**src/rtl/stream_packer.sv**
```systemverilog
// stream_packer: packs RATIO consecutive IN_WIDTH-bit beats into one
// IN_WIDTH*RATIO-bit word, first beat in lane 0. Registered output stage with
// valid/ready handshake; a new word can load in the same cycle the held word
// is taken, so the sustained rate is one beat per cycle.
// Optional feature: define STREAM_PACKER_FLUSH_ON_LAST_EN to let a beat with
// in_last close a partial word (out_keep marks the filled lanes).
module stream_packer #(
  parameter int IN_WIDTH = 32,
  parameter int RATIO    = 4
) (
  input  logic                      clk,
  input  logic                      rst_n,
  input  logic                      in_valid,
  output logic                      in_ready,
  input  logic [IN_WIDTH-1:0]       in_data,
  input  logic                      in_last,
  output logic                      out_valid,
  input  logic                      out_ready,
  output logic [IN_WIDTH*RATIO-1:0] out_data,
  output logic [RATIO-1:0]          out_keep,
  output logic                      out_last
);

  localparam int OW = IN_WIDTH * RATIO;
  localparam int CW = (RATIO > 1) ? $clog2(RATIO) : 1;
  localparam logic [CW-1:0] LAST_LANE = CW'(RATIO - 1);

  logic [CW-1:0]    cnt;
  logic [OW-1:0]    lanes;
  logic [OW-1:0]    word_next;
  logic [RATIO-1:0] keep_next;
  logic             accept;
  logic             complete;

  // Stall upstream only while a held word has not been taken.
  assign in_ready = !out_valid || out_ready;
  assign accept   = in_valid && in_ready;

`ifdef STREAM_PACKER_FLUSH_ON_LAST_EN
  assign complete = accept && ((cnt == LAST_LANE) || in_last);
`else
  assign complete = accept && (cnt == LAST_LANE);
`endif

  // Current lane storage with the incoming beat merged into lane cnt; lanes
  // above cnt are still zero, so a flushed partial word needs no masking.
  always_comb begin
    word_next = lanes;
    keep_next = '0;
    for (int unsigned k = 0; k < RATIO; k++) begin
      if (CW'(k) == cnt) word_next[k*IN_WIDTH +: IN_WIDTH] = in_data;
`ifdef STREAM_PACKER_FLUSH_ON_LAST_EN
      if (CW'(k) <= cnt) keep_next[k] = 1'b1;
`endif
    end
`ifndef STREAM_PACKER_FLUSH_ON_LAST_EN
    keep_next = '1;
`endif
  end

  // Lane counter and partial-word storage; cleared whenever a word completes.
  always_ff @(posedge clk or negedge rst_n) begin
    if (!rst_n) begin
      cnt   <= '0;
      lanes <= '0;
    end else if (complete) begin
      cnt   <= '0;
      lanes <= '0;
    end else if (accept) begin
      cnt   <= cnt + 1'b1;
      lanes <= word_next;
    end
  end

  // Output register: load on completion (even while the old word is being
  // taken), drop valid on a transfer without a replacement, else hold.
  always_ff @(posedge clk or negedge rst_n) begin
    if (!rst_n) begin
      out_valid <= 1'b0;
      out_data  <= '0;
      out_keep  <= '0;
      out_last  <= 1'b0;
    end else if (complete) begin
      out_valid <= 1'b1;
      out_data  <= word_next;
      out_keep  <= keep_next;
      out_last  <= in_last;
    end else if (out_valid && out_ready) begin
      out_valid <= 1'b0;
    end
  end

endmodule

```
**config.mk**
```make
export PLATFORM = ihp-sg13g2
export DESIGN_NAME = stream_packer
export DESIGN_NICKNAME = d
export VERILOG_FILES = /design/src/rtl/stream_packer.sv
export SDC_FILE = /design/constraint.sdc
export NUM_CORES = 1
export LEC_CHECK = 0
export BUFFER_PORTS_ARGS = -buffer_cell sg13g2_buf_1
export CORE_ASPECT_RATIO = 0.8
export CORE_MARGIN = 30
export CORE_UTILIZATION = 35
export CTS_CLUSTER_DIAMETER = 150
export DETAILED_ROUTE_END_ITERATION = 16
export SYNTH_ARGS = -nofsm -noshare
export SYNTH_HDL_FRONTEND = slang
export SYNTH_SLANG_ARGS = --single-unit
```
**constraint.sdc**
```tcl
create_clock -name clk -period 1.11 [get_ports clk]
set_input_delay 0.222 -clock clk [delete_from_list [all_inputs] [get_ports clk]]
set_output_delay 0.222 -clock clk [all_outputs]
set_load 0.02 [all_outputs]
```
==> results.sh <==
export IMPL_status="finished clean"
export IMPL_synth_seq_cells=229
export IMPL_routed_wl_um=35200
export IMPL_ant_nets=0
export IMPL_path_max_fanout=8
export IMPL_area_growth_pct=26.9
export IMPL_worst_pin_slew_ps=254
export IMPL_place_congestion=0.547
export IMPL_grt_use_total_pct=5.81
export IMPL_worst_path_max_delay_cell="dfrbpq_2"
export IMPL_metal2Wirelength_um=17300
export IMPL_min_path_cells=2
export IMPL_worstSetupStartpointType="register"
export IMPL_holdBufCountCts=0
export IMPL_dp_hpwl_um=27600
export IMPL_min_from="in_last"
export IMPL_hold_viol=0
export IMPL_ios=172
export IMPL_drv_slew=0
export IMPL_place_port_buffers=171
export IMPL_drive_gt1_share_pct=13.8
export IMPL_r2r_start="out_valid"
export IMPL_n_tap_cell=0
export IMPL_finalNonFillerCells=941
export IMPL_cts_tree="done"
export IMPL_grt_start_max_net_pins=9
export IMPL_worstHoldPathType="input port to register"
export IMPL_route_metal4_wl_um=56
export IMPL_synth_distinct_cells=16
export IMPL_clkSinkCount=229
export IMPL_start_util_pct=35.7
export IMPL_critPathKind="register to register"
export IMPL_first_pass_iters=4
export IMPL_synthesis_instances=644
export IMPL_skew_ps=7.38
export IMPL_antenna_found_initial=0
export IMPL_synthesis_area_um2=16900
export IMPL_yosysWarnings=1
export IMPL_max_cap_viol_count=0
export IMPL_cts_clk_slew_worst_paths_ps=30
export IMPL_fin_nets=976
export IMPL_grt_pass1_wl_um=51500
export IMPL_vias=5581
export IMPL_gr_total_overflow=0
export IMPL_fp_dieH_um=256
export IMPL_die_w_um=305
export IMPL_cp_slowest_stage_delay_ps=190
export IMPL_worstPathRequired_ps=1280
export IMPL_clk_latency_ps=290
export IMPL_place_ws_ps=-116
export IMPL_row_count=51
export IMPL_drt_iter0_drc=164
export IMPL_cp_arrival_ps=1260
export IMPL_cts_max_level=3
export IMPL_worstPathCellList="nand2b_2 > buf_2 > nand4_1 > buf_8 > buf_8 > buf_1 > mux2_1"
export IMPL_wire_per_inst_um=37.4
export IMPL_drv_fanout=0
export IMPL_dp_cells=886
export IMPL_crit_path_start="out_valid"
export IMPL_routed_wl_metal3_um=17800
export IMPL_cp_end_kind="register"
export IMPL_drc=0
export IMPL_rsz0062_at_grt="yes"
export IMPL_whs_ps=127
export IMPL_max_freq_mhz=915
export IMPL_reg2regPathDepth=7
export IMPL_power_leakage_nw=1800
export IMPL_min_period_ps=1090
export IMPL_cts_root_buf="buf_8"
export IMPL_power_density_nw_per_um2=1590
export IMPL_place_area_um2=19100
export IMPL_die_area_um2=78300
export IMPL_routed_via_density=5.93
export IMPL_slew_headroom_pct=89.9
export IMPL_final_area_um2=21400
export IMPL_cp_common_cell="buf_8"
export IMPL_path_buf_inv=4
export IMPL_setup_viol=0
export IMPL_fin_util_pct=45.4
export IMPL_cts_path_max_buffers=3
export IMPL_period_share_pct=98.5
export IMPL_fin_ws_ps=17.1
export IMPL_synth_nets=681
export IMPL_worstSetupPathDepth=7
export IMPL_avgSynthCellArea_um2=26.2
export IMPL_critPathTopFamily="buffers and inverters"
export IMPL_n_antenna_cell=0
export IMPL_ys_seq_area_share_pct=66.5
export IMPL_coreArea_um2=47200
export IMPL_peakVddDrop_mv=10.4
export IMPL_cts_buffers_inserted=38
export IMPL_grt_pass1_vias=6521
-- synth_stat cells --
cell / n / area share, %
dfrbpq_1: 229 / 67
mux2_1: 193 / 21
nor2b_1: 64 / 3.4
nand4_1: 33 / 2.1
inv_1: 32 / 1.0
o21ai_1: 32 / 1.7
buf_1: 18 / 0.77
buf_4: 15 / 1.3
buf_2: 9 / 0.48
buf_8: 8 / 1.1
and3_1: 3 / 0.23
nand2_1: 2 / 0.086
nand2b_1: 2 / 0.11
xnor2_1: 2 / 0.17
nor2_2: 1 / 0.065
xor2_1: 1 / 0.086
-- state kept, by name (all words and copies together), names as in the netlist --
signal,count
out_data,128
out_last,1
cnt,2
out_keep,1
lanes,96
out_valid,1
-- cell usage in the layout (no fill, tap or decap), drive strengths merged --
cell type and instances:
mux2 193, xnor2 2, nor2b 64, nand4 33, nand2 2, xor2 1
dfrbpq 229, and3 3, buf 347, nor2 1, inv 32, nand2b 2
o21ai 32
-- layout make-up --
cell class              instances  area, µm²
fillers                      2607      25800
flip-flops and latches        229      11200
multi-input cells             333       4860
repair buffers                305       3470
clock buffers                  42       1690
inverters                      32        174
-- repair_timing --
action | 4_1_cts | 5_1_grt
setup buffers | 3 | 11
pin swaps | 0 | 1
setup endpoints to repair | 1 | 196
gates resized for setup | 14 | 36
-- routing by layer --
metal / track usage [%] / vias up / share of wire, %
Metal1: - / 2992 / -
Metal5: 0 / - / 0
Metal4: 0 / 0 / 0.16
Metal2: 12.6 / 2583 / 49
Metal3: 10.8 / 6 / 51
-- worst paths after layout --
path	endpoint	slack [ps]
worst max-delay path	out_data[65]	20
min in group asynchronous	out_data[37]	330
worst min-delay path	out_last	130
max in group asynchronous	out_valid	460
worst max register to register	out_data[65]	20
worst min register to register	lanes[0]	300
-- report_power, final --
| part | internal, W | switching, W |
|---|---|---|
| logic | 0.00468 | 0.00428 |
| clock network | 0.00484 | 0.00242 |
| registers | 0.0165 | 0.00130 |
| total | 0.0261 | 0.00799 |
-- cell families after synthesis --
| kind of cell | synth area share [%] |
|---|---|
| XOR/XNOR | 0.258 |
| multiplexers | 20.8 |
| AND/OR/NAND/NOR | 6.06 |
| flip-flops | 66.5 |
| AO/OA/AOI/OAI | 1.72 |
| buffers and inverters | 4.70 |
-- metrics by stage --
step / total power [W] / setup TNS, ps
after CTS: 0.0340 / -2460
after global routing: 0.0356 / -6150
after global placement: 0.0264 / -12190
after floorplan: 0.0229 / 0
after detailed placement: 0.0266 / -15450
final: 0.0341 / 0
(Power assumes the default switching activity.)
